**config.mk**
```make
export PLATFORM = ihp-sg13g2
export DESIGN_NAME = out_transmitter
export DESIGN_NICKNAME = d
export VERILOG_FILES = /design/src/rtl/out_transmitter.sv
export SDC_FILE = /design/constraint.sdc
export NUM_CORES = 1
export LEC_CHECK = 0
export ABC_AREA = 1
export BUFFER_PORTS_ARGS = -buffer_cell sg13g2_buf_2
export CORE_MARGIN = 35
export CORE_UTILIZATION = 55
export CTS_BUF_LIST = sg13g2_buf_8
export DETAILED_ROUTE_END_ITERATION = 10
export PLACE_DENSITY = 0.84
export SLEW_MARGIN = 5
export SYNTH_ARGS = -nofsm -noshare
export SYNTH_HDL_FRONTEND = slang
export SYNTH_SLANG_ARGS = --single-unit
```
**constraint.sdc**
```tcl
create_clock -name clk -period 5.9 [get_ports clk]
set_input_delay 0.295 -clock clk [delete_from_list [all_inputs] [get_ports clk]]
set_output_delay 0.295 -clock clk [all_outputs]
set_load 0.05 [all_outputs]
```
**src/rtl/out_transmitter.sv**
```systemverilog
// -----------------------------------------------------------------------------
// out_transmitter
//
// Serialises one result matrix into a framed byte stream for the UART byte
// transmitter:
//    0xA5, dim_x, dim_y, dim_x*dim_y elements (BYTES bytes each, MSB first), chk
// where chk is the XOR of every frame byte except the 0xA5 sync byte.
//
// Parameters:
//    DATA_WIDTH     element width in bits (multiple of 8, 8..64)
//    BYTES          bytes per element, derived from DATA_WIDTH
//
// Ports:
//    clk            clock
//    rst_n          synchronous active-low reset
//    data_available one-cycle pulse: a matrix is loaded and waiting
//    dim_x, dim_y   matrix dimensions, captured when data_available is taken
//    tx_ready       one-cycle pulse once the header has been sent
//    stopped        backpressure to the element source (1 = nothing accepted)
//    elem_valid     element source presents elem_data
//    elem_data      element value
//    tx_valid       tx_byte is valid; held with a stable byte until acked
//    tx_byte        byte towards the UART
//    tx_ack         UART consumes the byte (only meaningful with tx_valid)
//    busy           transmitter is not idle
// -----------------------------------------------------------------------------
module out_transmitter #(
   parameter  int DATA_WIDTH = 32,
   localparam int BYTES      = DATA_WIDTH / 8
) (
   input  logic                  clk,
   input  logic                  rst_n,
   input  logic                  data_available,
   input  logic [7:0]            dim_x,
   input  logic [7:0]            dim_y,
   output logic                  tx_ready,
   output logic                  stopped,
   input  logic                  elem_valid,
   input  logic [DATA_WIDTH-1:0] elem_data,
   output logic                  tx_valid,
   output logic [7:0]            tx_byte,
   input  logic                  tx_ack,
   output logic                  busy
);

   typedef enum logic [2:0] {
      S_IDLE,
      S_HDR,
      S_GRANT,
      S_WAIT_ELEM,
      S_ELEM,
      S_CHK
   } state_t;

   localparam logic [7:0] SYNC_BYTE     = 8'hA5;
   localparam logic [2:0] LAST_BYTE_IDX = 3'(BYTES - 1);

   state_t                state_reg, state_next;
   logic [7:0]            dim_x_reg, dim_y_reg;
   logic [7:0]            chk_reg;
   logic [7:0]            tx_byte_reg;
   logic                  tx_valid_reg;
   logic [2:0]            byte_idx_reg;
   logic [15:0]           elem_cnt_reg;
   logic [DATA_WIDTH-1:0] shift_reg;

   logic                  byte_done;
   logic [15:0]           elem_total;
   logic                  last_elem_byte;
   logic                  last_elem;

   // A byte only leaves when it is both offered and acked.
   assign byte_done      = tx_valid_reg && tx_ack;
   assign elem_total     = 16'(dim_x_reg) * 16'(dim_y_reg);
   assign last_elem_byte = (byte_idx_reg == LAST_BYTE_IDX);
   assign last_elem      = ((elem_cnt_reg + 16'd1) == elem_total);

   // Handshake outputs are decoded from registers only.
   assign tx_ready = (state_reg == S_GRANT);
   assign stopped  = (state_reg != S_WAIT_ELEM);
   assign busy     = (state_reg != S_IDLE);
   assign tx_valid = tx_valid_reg;
   assign tx_byte  = tx_byte_reg;

   // ---------------------------------------------------------------- state reg
   always_ff @(posedge clk) begin
      if (!rst_n) begin
         state_reg <= S_IDLE;
      end else begin
         state_reg <= state_next;
      end
   end

   // --------------------------------------------------------------- next state
   always_comb begin
      state_next = state_reg;
      case (state_reg)
         S_IDLE: begin
            if (data_available) begin
               state_next = S_HDR;
            end
         end
         S_HDR: begin
            if (byte_done && (byte_idx_reg == 3'd2)) begin
               state_next = S_GRANT;
            end
         end
         S_GRANT: begin
            state_next = (elem_total != 16'd0) ? S_WAIT_ELEM : S_CHK;
         end
         S_WAIT_ELEM: begin
            if (elem_valid) begin
               state_next = S_ELEM;
            end
         end
         S_ELEM: begin
            if (byte_done && last_elem_byte) begin
               state_next = last_elem ? S_CHK : S_WAIT_ELEM;
            end
         end
         S_CHK: begin
            if (byte_done) begin
               state_next = S_IDLE;
            end
         end
         default: state_next = S_IDLE;
      endcase
   end

   // ----------------------------------------------------------------- datapath
   always_ff @(posedge clk) begin
      if (!rst_n) begin
         dim_x_reg    <= 8'd0;
         dim_y_reg    <= 8'd0;
         chk_reg      <= 8'd0;
         tx_byte_reg  <= 8'd0;
         tx_valid_reg <= 1'b0;
         byte_idx_reg <= 3'd0;
         elem_cnt_reg <= 16'd0;
         shift_reg    <= '0;
      end else begin
         case (state_reg)
            S_IDLE: begin
               if (data_available) begin
                  dim_x_reg    <= dim_x;
                  dim_y_reg    <= dim_y;
                  chk_reg      <= 8'd0;
                  byte_idx_reg <= 3'd0;
                  elem_cnt_reg <= 16'd0;
                  tx_valid_reg <= 1'b1;
                  tx_byte_reg  <= SYNC_BYTE;
               end
            end
            S_HDR: begin
               if (byte_done) begin
                  // The sync byte (index 0) is excluded from the checksum.
                  if (byte_idx_reg != 3'd0) begin
                     chk_reg <= chk_reg ^ tx_byte_reg;
                  end
                  case (byte_idx_reg)
                     3'd0: begin
                        tx_byte_reg  <= dim_x_reg;
                        byte_idx_reg <= 3'd1;
                     end
                     3'd1: begin
                        tx_byte_reg  <= dim_y_reg;
                        byte_idx_reg <= 3'd2;
                     end
                     default: begin
                        tx_valid_reg <= 1'b0;
                        byte_idx_reg <= 3'd0;
                     end
                  endcase
               end
            end
            S_GRANT: begin
               // Empty matrix: go straight to the checksum byte.
               if (elem_total == 16'd0) begin
                  tx_valid_reg <= 1'b1;
                  tx_byte_reg  <= chk_reg;
               end
            end
            S_WAIT_ELEM: begin
               if (elem_valid) begin
                  // First byte goes out directly; the rest queue up in the
                  // shift register, MSB-aligned.
                  tx_byte_reg  <= elem_data[DATA_WIDTH-1 -: 8];
                  shift_reg    <= elem_data << 8;
                  tx_valid_reg <= 1'b1;
                  byte_idx_reg <= 3'd0;
               end
            end
            S_ELEM: begin
               if (byte_done) begin
                  chk_reg <= chk_reg ^ tx_byte_reg;
                  if (last_elem_byte) begin
                     elem_cnt_reg <= elem_cnt_reg + 16'd1;
                     byte_idx_reg <= 3'd0;
                     if (last_elem) begin
                        // Checksum must include the byte being acked now.
                        tx_byte_reg <= chk_reg ^ tx_byte_reg;
                     end else begin
                        tx_valid_reg <= 1'b0;
                     end
                  end else begin
                     tx_byte_reg  <= shift_reg[DATA_WIDTH-1 -: 8];
                     shift_reg    <= shift_reg << 8;
                     byte_idx_reg <= byte_idx_reg + 3'd1;
                  end
               end
            end
            S_CHK: begin
               if (byte_done) begin
                  tx_valid_reg <= 1'b0;
                  tx_byte_reg  <= 8'd0;
               end
            end
            default: begin
               tx_valid_reg <= 1'b0;
            end
         endcase
      end
   end

endmodule

```
==> results.txt, run 1 <==
Main area contributors after synthesis -> dfrbpq_1 29%, nand2_1 11%, a21oi_1 7.5%
Prevailing post-synth register cell -> dfrbpq_1
Unrepaired setup endpoints after global routing -> no
Max_slew headroom -> 0.854
Cts bufs inserted -> 17
Dpl hpwl -> 21500 um
Setup WS post-layout -> 2560 ps
First DRT Iteration DRCs -> 351
CTS Root Cell -> buf_8
Ant. Diodes -> 0
Post-route cell area -> 0.0145 mm2
Flop pwr share -> 0.419
Routed length per instance -> 20.4 um
Detailed Routing Iterations Pass 1 -> 4
TritonCTS sink count -> 79
Initial Util -> 0.566
Most frequent cell on the critical path -> nand2_2
Min-Delay Path Class -> input pin to flop
Tightest Pin Transition -> 366 ps
DR WL Metal4 -> 1030 um
Period utilization -> 0.567
Synth Register Bits -> 79
Shortest period the worst path allows -> 3340 ps
Max-fanout violation count -> 1
Setup Fix Bufs, Post-CTS -> 0
Gr ovfl total -> 0
Crit. End Element -> flop
# Taps -> 0
Worst r2r src -> dim_y_reg[4]
Post-synth top area share -> 0.292
Status -> complete, but fails checks
Die X -> 225 um
H-tree depth -> 4
DRT antenna net count -> 0
Worst Clk Skew -> 5.21 ps
CTS Buffer Depth -> 2
Mapped Area -> 0.0133 mm2
Switching share of power -> 0.357
CTS tree -> done
Hold Buf Count CTS -> 0
Max-Cap Viols -> 0
Crit path DAT -> 3460 ps
Largest net degree at the start of global routing -> 17
Post-CTS sizing -> 0
Clk pwr share -> 0.155
First-pass GRT wire length -> 41300 um
Metal3 wire len -> 10500 um
Placer Congestion -> 0.515
Total power -> 2.26 mW
Pins Over Slew Limit -> 0
Psw -> 808 uW
Reg2reg end -> tx_byte[6]
Max layer used -> Metal5
Worst-skew pair later-pin latency -> 230 ps
CP max FO -> 8
Clock transition at path regs -> 30 ps
Row count -> 40
Synthesis Warnings -> 1
Die H -> 225 um
Final Setup Violations -> 0
Fmax -> 299 MHz
Leakage power -> 612 nW
Peak VDD IR -> 2080 uV
Hold depth -> 3
DP Worst Slack -> 2590 ps
Netlist cell types -> 34
Comb pwr share -> 0.426
Die area -> 0.0508 mm2
Failing checks -> fanout limit
Core Footprint -> 0.0234 mm2
CP max stage cell -> dfrbpq_1
Placed cell area -> 0.0141 mm2
Total GRT Usage -> 0.0667
Pwr dens -> 156 mW/mm2
Drt drc -> 0
Reg2Reg Depth -> 29
Max FFs per register -> 24
Final layout net count -> 1313
Hold Startpoint -> elem_data[5]
CP peak stage delay -> 200 ps
Top cell type by total area after synthesis -> dfrbpq_1
Reg2Reg Setup Slack -> 2560 ps
Sequential share of the synthesized area -> 0.292
Crit path required time -> 6020 ps
Synth Instances -> 1095
Internal -> 1.46 mW
Share of layout cells above drive strength 1 -> 0.146
Drt total wl -> 25600 um
Crit Path Class -> flop to flop
WL Metal2 -> 14100 um
Syn Area/Cell -> 12.1 um2
Vias per inst -> 5.59
Total negative slack -> 0 ps
Synthesis-to-layout area growth -> 9.17%
Vias in the first global route -> 6901
Hold EP -> shift_reg[13]
Initial antenna violation count -> 0
Port Buf Inserts -> 64
Startpoint types -> flop
Count of boundary I/O pins -> 65
Hold Vio Cnt, Final -> 0
DR vias -> 7042
cells in the mapped netlist, types with 2 or more instances:
library cell	n
xor2_1	47
inv_2	8
dfrbpq_1	79
buf_4	4
xnor2_1	58
nand2_2	64
buf_16	4
buf_8	11
a22oi_1	23
and2_1	5
nor2b_1	34
nor4_1	4
nor2b_2	11
inv_1	116
nand2b_2	9
a21oi_1	109
a21oi_2	2
and3_1	3
nor3_1	24
nor2_1	90
or2_2	2
o21ai_1	53
nand3_1	78
buf_2	2
nor2_2	7
nand2b_1	11
buf_1	26
nand2_1	205
how the worst max path moves through the flow:
stage                  from         end  slack, ps  depth (start not counted)
4_1_cts        dim_y_reg[4]  tx_byte[6]       2550                         29
3_5_place_dp   dim_y_reg[4]  tx_byte[6]       2590                         30
3_3_place_gp   dim_x_reg[1]  tx_byte[6]       2700                         32
2_1_floorplan  dim_x_reg[2]  tx_byte[4]       3170                         29
6_report       dim_y_reg[4]  tx_byte[6]       2560                         29
5_1_grt        dim_y_reg[6]  tx_byte[3]       2120                         33
worst max-delay path, delay by kind of cell, from the launching register on:
kind            cells  cell delay (ps)
buf+inv             2              380
xor+xnor            4              630
flops               1              200
simple gates       22             1860
compound gates      1              130
kinds of logic after synthesis:
kind of cell	share of synthesized area
DFF	0.292
buffers and inverters	0.105
other	0.000547
AOI/OAI and AO/OA	0.134
and+or+nand+nor	0.354
xor gates and xnor gates	0.115
routing by layer:
metal,vias to the layer above,global-route usage
Metal1,3797,-
Metal2,3077,0.172
Metal3,163,0.102
Metal4,5,0
Metal5,-,0
placed cells by master (no fill, tap or decap), types with 58 or more instances in the layout:
cell type	netlist	final
a21oi_1	109	109
buf_2	2	64
dfrbpq_1	79	79
inv_1	116	117
nand2_1	205	205
nand2_2	64	64
nand3_1	78	78
nor2_1	90	90
tiehi	1	79
xnor2_1	58	58
through the flow:
stage	hold WS, ps	std cells	util
2_1_floorplan	279	1173	-
3_3_place_gp	287	1241	0.601
3_5_place_dp	295	1241	0.601
4_1_cts	234	1259	0.618
5_1_grt	224	1259	0.618
6_report	254	1259	0.618
power by group through the flow:
stage               Clock, mW  Combinational (mW)  Sequential, mW
floorplan                   0               0.797           0.962
global placement            0               0.935           0.954
detailed placement          0               0.956           0.956
CTS                     0.357               0.961           0.950
global route            0.378                1.08           0.959
finish                  0.350               0.965           0.949
layout make-up:
type / instances / area [um2]
sequential: 79 / 3870
fill: 1349 / 8950
multi-input combinational: 844 / 8000
inverter: 124 / 689
clock buffer: 17 / 401
clock inverter: 1 / 5.44
tie: 79 / 573
timing repair buffer: 115 / 951
(Power assumes the default switching activity.)
==> inputs of run 2 (changes only) <==
Settings changed: ABC_AREA 1 to 0, PLACE_DENSITY 0.84 to 0.86.
Clock period 5.9 ns to 2.9 ns, I/O delays scaled along.
==> run 2 against run 1 <==
Compared with the run above:
- the run ends with fanout limit, setup timing unresolved
- via count increased by 47%
- count of clock-buffer cells in the layout unchanged
- cell area grew 30%
- routed wire length up 50%
- cell count up 31%
- register-to-register slack lost 3000 ps
- synthesized cell count is 11% higher
- power rose by 54%
- sequential power up 74%
- sequential share of layout area is 6.1 points lower
- maximum frequency grew 1.5%
- hold slack worse by 150 ps
- critical path type unchanged
- largest cell class unchanged
==> results.txt, run 2 <==
Hold Vio Cnt, Final -> 0
Grt peak-use layer -> Metal2
Total GRT Usage -> 0.0860
Synth Register Bits -> 79
CP max FO -> 8
Die X -> 238 um
Synthesis-to-layout area growth -> 22.1%
Count of boundary I/O pins -> 65
Largest net degree at the start of global routing -> 17
Metal3 GRT Util -> 0.118
Detailed Routing Iterations Pass 1 -> 5
Final Setup Violations -> 11
Drt drc -> 0
Netlist cell types -> 37
DRT antenna net count -> 0
CTS tree -> done
Sequential share of the synthesized area -> 0.250
Hold Startpoint -> elem_data[7]
TritonCTS sink count -> 79
Dpl hpwl -> 28700 um
Most numerous cell in the Yosys netlist -> nand2_1
Top cell type by total area after synthesis -> dfrbpq_1
Clock transition at path regs -> 30 ps
DR vias -> 10338
Crit. End Element -> flop
Fmax -> 304 MHz
# Taps -> 0
Metal4 global-route usage -> 0.0137
Routed length per instance -> 23.3 um
Peak VDD IR -> 7600 uV
Ant. Diodes -> 0
Mapped Area -> 0.0155 mm2
Reg area -> 0.00389 mm2
First-pass GRT wire length -> 60000 um
Die H -> 238 um
Failing checks -> fanout limit, setup timing
Syn Area/Cell -> 12.7 um2
Worst r2r src -> dim_x_reg[2]
Commonest cells after routing, fill and taps aside -> 309 x buf_1, 146 x nand2_1, 119 x o21ai_1
Pwr dens -> 185 mW/mm2
Startpoint types -> flop
CTS Root Cell -> buf_8
Total negative slack -> -3930 ps
DP Worst Slack -> -305 ps
Total power -> 3.49 mW
Crit path required time -> 3010 ps
Pins Over Slew Limit -> 0
Gr ovfl total -> 0
Metal2 Track Usage GR -> 0.225
Crit path DAT -> 3410 ps
Tightest Pin Transition -> 416 ps
Fillers -> 1268
Post-synth top area share -> 0.250
Unrepaired setup endpoints after global routing -> yes
CTS Buffer Depth -> 2
Setup WS post-layout -> -394 ps
Leakage power -> 649 nW
First DRT Iteration DRCs -> 798
Reg2Reg Setup Slack -> -390 ps
Die area -> 0.0565 mm2
Row count -> 43
Drt total wl -> 38400 um
H-tree depth -> 4
Max-Cap Viols -> 0
Max-fanout violation count -> 1
Port Buf Inserts -> 64
Synth Instances -> 1215
Max_slew headroom -> 0.834
Period utilization -> 1.14
Share of layout cells above drive strength 1 -> 0.119
Hold depth -> 3
Commonest cells post-synth -> 153 x nand2_1, 119 x o21ai_1, 111 x nor2_1
Vias per inst -> 6.27
Main area contributors after synthesis -> dfrbpq_1 25%, nand2_1 7.2%, o21ai_1 7.0%
Reg2Reg Depth -> 24
Worst-skew pair later-pin latency -> 240 ps
Crit path from -> dim_x_reg[2]
Prevailing post-synth register cell -> dfrbpq_1
Shortest period the worst path allows -> 3290 ps
Cts bufs inserted -> 17
Core Footprint -> 0.0272 mm2
Max FFs per register -> 24
Initial antenna violation count -> 0
Worst Clk Skew -> 14.4 ps
Final layout net count -> 1690
Crit Path Class -> flop to flop
Most common cell after layout, fill and taps aside -> buf_1
Multi-input gate area -> 0.0102 mm2
Placer Congestion -> 0.508
Synthesis Warnings -> 1
Initial Util -> 0.568
Status -> complete, but fails checks
Min-Delay Path Class -> input pin to flop
Vias in the first global route -> 9612
## run 2: cell types whose count changed after synthesis, moves of 21 or more
cell	change
nand2_2	-54
o21ai_1	+66
nand4_1	+24
nand3_1	-37
a21o_1	+28
nor2b_1	-22
nand2_1	-52
mux2_1	+40
nor2_1	+21
a22oi_1	+27
buf_1	+41
and2_1	+49
inv_1	-89
## run 2: repair_timing
| action | 4_1_cts | 5_1_grt |
|---|---|---|
| hold buffers | 0 | 0 |
| setup buffers | 38 | 19 |
| pin swaps | 49 | 41 |
| resized for setup | 35 | 15 |
| endpoints found under the setup margin | 11 | 11 |
## run 2: per-stage QoR
| stage | hold slack, ps | instance area [um2] | util | cells |
|---|---|---|---|---|
| 6_report | 101 | 18900 | 0.693 | 1649 |
| 2_1_floorplan | 259 | 16000 | - | 1293 |
| 4_1_cts | 70.7 | 18600 | 0.685 | 1630 |
| 5_1_grt | 81.0 | 18900 | 0.693 | 1649 |
| 3_3_place_gp | 288 | 17700 | 0.651 | 1561 |
| 3_5_place_dp | 296 | 17700 | 0.651 | 1561 |
## run 2: cell type report
class,count,area share
Clock inverter,14,0.00404
Tie cell,79,0.0304
Inverter,27,0.00779
Clock buffer,17,0.0213
Sequential cell,79,0.206
Multi-Input combinational cell,995,0.539
Timing Repair Buffer,438,0.192
## run 2: final timing paths
check	endpoint
max	tx_byte[4]
min	shift_reg[15]
max reg2reg	tx_byte[4]
min reg2reg	shift_reg[9]
## run 2: worst max-delay path, stage by stage, from the launching register on
cell and delay (ps):
dfrbpq_2 220, buf_1 120, a22oi_1 110, o21ai_1 170, xnor2_1 190, o21ai_1 130, buf_1 100, and3_2 110
or4_1 220, nand4_1 60, buf_2 100, buf_1 80, a21o_1 80, buf_2 80, nand4_1 110, or2_1 130
a221oi_1 200, nand4_1 180, nor4_2 160, buf_2 150, nor2_1 60, nor2_1 60, o21ai_1 60, buf_4 120
mux2_1 150
## run 2: kinds of logic (layout without fill, tap and decap cells)
logic type | count (synthesis) | count (layout) | share of synthesized area
multiplexers | 40 | 40 | 0.0470
buffers and inverters | 140 | 496 | 0.0970
AND/OR/NAND/NOR | 519 | 519 | 0.292
AO/OA/AOI/OAI | 331 | 331 | 0.215
other | 1 | 79 | 0.000470
flip-flops | 79 | 79 | 0.250
XOR/XNOR | 105 | 105 | 0.0986
## run 2: layer usage
| layer | wire length (um) | share of wire |
|---|---|---|
| Metal2 | 18900 | 0.49 |
| Metal3 | 14400 | 0.38 |
| Metal4 | 5000 | 0.13 |
| Metal5 | 60 | 0.0016 |
## run 2: power breakdown
group          total, mW  internal (mW)  switching, mW
registers           1.65           1.58         0.0646
logic               1.08          0.458          0.618
clock network      0.764          0.441          0.322
==> inputs of run 3 (changes only) <==
Settings changed: CELL_PAD_IN_SITES_DETAIL_PLACEMENT set to 1, CELL_PAD_IN_SITES_GLOBAL_PLACEMENT set to 2, CORE_UTILIZATION 55 to 36, PLACE_DENSITY 0.86 to 0.89.
==> run 3 against run 2 <==
Compared with the run above:
- the run still ends with fanout limit, setup timing unresolved
- combinational power barely moved
- non-clock buffer count rose by 29
- critical path depth fell by 2
- sequential power barely moved
- via count fell by 4.6%
- maximum frequency rose by 2.4%
- register-to-register slack improved by 80 ps
- hold slack got worse by 5.2 ps
- flip-flop and latch count did not move
- cell area rose by 2.0%
- largest cell class unchanged
- largest power group unchanged
- highest routed layer unchanged
==> results.txt, run 3 (synthesis results as in run 2) <==
Tightest Pin Transition -> 453 ps
Fmax -> 311 MHz
Drt drc -> 0
Clock transition at path regs -> 30 ps
Pins Over Slew Limit -> 0
# Taps -> 0
Gr ovfl total -> 0
Die area -> 0.0768 mm2
Leakage power -> 1320 nW
Largest net degree at the start of global routing -> 17
Final Util -> 0.456
Cts bufs inserted -> 17
Shortest period the worst path allows -> 3220 ps
Drt total wl -> 41800 um
Ant. Diodes -> 0
Comb pwr share -> 0.305
TritonCTS sink count -> 79
Failing checks -> fanout limit, setup timing
Peak VDD IR -> 6050 uV
Worst Clk Skew -> 4.60 ps
Hold Buf Count CTS -> 0
First-pass GRT wire length -> 65500 um
CTS Root Cell -> buf_8
H-tree depth -> 4
CTS tree -> done
Total GRT Usage -> 0.0702
Clk pwr share -> 0.223
CTS Buffer Depth -> 2
Worst-skew pair later-pin latency -> 230 ps
DRT antenna net count -> 0
Synthesis-to-layout area growth -> 24.5%
DP Worst Slack -> -339 ps
Max FFs per register -> 24
Pwr dens -> 182 mW/mm2
Commonest cells after routing, fill and taps aside -> 339 x buf_1, 145 x nand2_1, 119 x o21ai_1
Core Footprint -> 0.0422 mm2
Crit path DAT -> 3330 ps
Dpl hpwl -> 33300 um
Initial Util -> 0.366
Port Buf Inserts -> 64
Crit Path Class -> flop to flop
Most common cell after layout, fill and taps aside -> buf_1
Die H -> 277 um
Max-Cap Viols -> 0
Die X -> 277 um
Final layout net count -> 1719
Internal -> 2.49 mW
Final Setup Violations -> 11
Placed cell area -> 0.0180 mm2
First DRT Iteration DRCs -> 502
CP max FO -> 8
Share of layout cells above drive strength 1 -> 0.120
Max-fanout violation count -> 1
Psw -> 1.02 mW
Crit path required time -> 3010 ps
Crit. End Element -> flop
WHS -> 95.8 ps
Fillers -> 3332
DR vias -> 9866
Period utilization -> 1.11
Unrepaired setup endpoints after global routing -> yes
Switching share of power -> 0.289
Setup WS post-layout -> -316 ps
Vias in the first global route -> 10003
Startpoint types -> flop
Post-route cell area -> 0.0192 mm2
Count of boundary I/O pins -> 65
Min-Delay Path Class -> input pin to flop
Max_slew headroom -> 0.819
Placer Congestion -> 0.489
Vias per inst -> 5.88
Total negative slack -> -3210 ps
Status -> complete, but fails checks
Detailed Routing Iterations Pass 1 -> 5
Initial antenna violation count -> 0
Row count -> 54
Flop pwr share -> 0.472
Hold Vio Cnt, Final -> 0
Routed length per instance -> 24.9 um
## run 3: cell types whose count changed in the layout (fill, tap and decap cells not counted), moves of 3 or more
cell,previous run,this run
buf_2,110,101
buf_8,28,39
buf_4,8,5
dfrbpq_2,10,13
dfrbpq_1,69,66
buf_1,309,339
## run 3: layer usage
metal,vias up,GRT usage,routed length (um)
Metal1,5091,-,-
Metal2,4549,0.191,24300
Metal3,224,0.0973,15700
Metal4,2,0.00249,1760
Metal5,-,0,3
## run 3: critical path, stage by stage (launching register included)
cell      delay [ps]
dfrbpq_2         250
buf_8            110
a22oi_1           80
o21ai_1          170
xnor2_1          190
o21ai_1          140
buf_1            110
a21oi_2           90
xor2_1           140
xnor2_1          130
buf_1            120
nor2_2            60
or3_1            190
a21o_2           170
a221oi_1         140
buf_2            130
or3_1            110
a21o_1           120
nand3_1           80
and3_2           140
o21ai_1          150
buf_8            130
mux2_1           160
## run 3: what timing repair did
| item | in CTS | in global routing |
|---|---|---|
| pin swaps | 63 | 20 |
| gates resized for setup | 54 | 7 |
| setup buffers | 38 | 19 |
| setup endpoints to repair | 11 | 11 |
## run 3: final timing paths
| check | from | endpoint | slack (ps) | depth (start not counted) |
|---|---|---|---|---|
| max | dim_y_reg[4] | tx_byte[3] | -320 | 22 |
| min | elem_data[5] | shift_reg[13] | 100 | 3 |
| max reg2reg | dim_y_reg[4] | tx_byte[3] | -320 | 22 |
| min reg2reg | shift_reg[12] | shift_reg[12] | 300 | 2 |
## run 3: power groups by stage
stage	Sequential (mW)	Combinational, mW	Clock (mW)
after global placement	1.66	0.971	0
final	1.66	1.07	0.783
after global routing	1.66	1.17	0.844
after CTS	1.65	1.05	0.797
after detailed placement	1.66	1.00	0
after floorplan	1.67	0.698	0
## run 3: area by class of cell
type / instances / area [um2] / area share
multi-input combinational: 995 / 10200 / 0.529
timing repair buffer: 467 / 3970 / 0.206
sequential: 79 / 3890 / 0.202
tie: 79 / 573 / 0.0298
clock buffer: 17 / 401 / 0.0208
inverter: 27 / 147 / 0.00764
clock inverter: 14 / 76.2 / 0.00396
## run 3: metrics by stage
| stage | cells | power (mW) |
|---|---|---|
| 6_report | 1678 | 3.51 |
| 5_1_grt | 1678 | 3.68 |
| 4_1_cts | 1660 | 3.50 |
| 3_5_place_dp | 1591 | 2.67 |
| 3_3_place_gp | 1591 | 2.63 |
| 2_1_floorplan | 1293 | 2.36 |
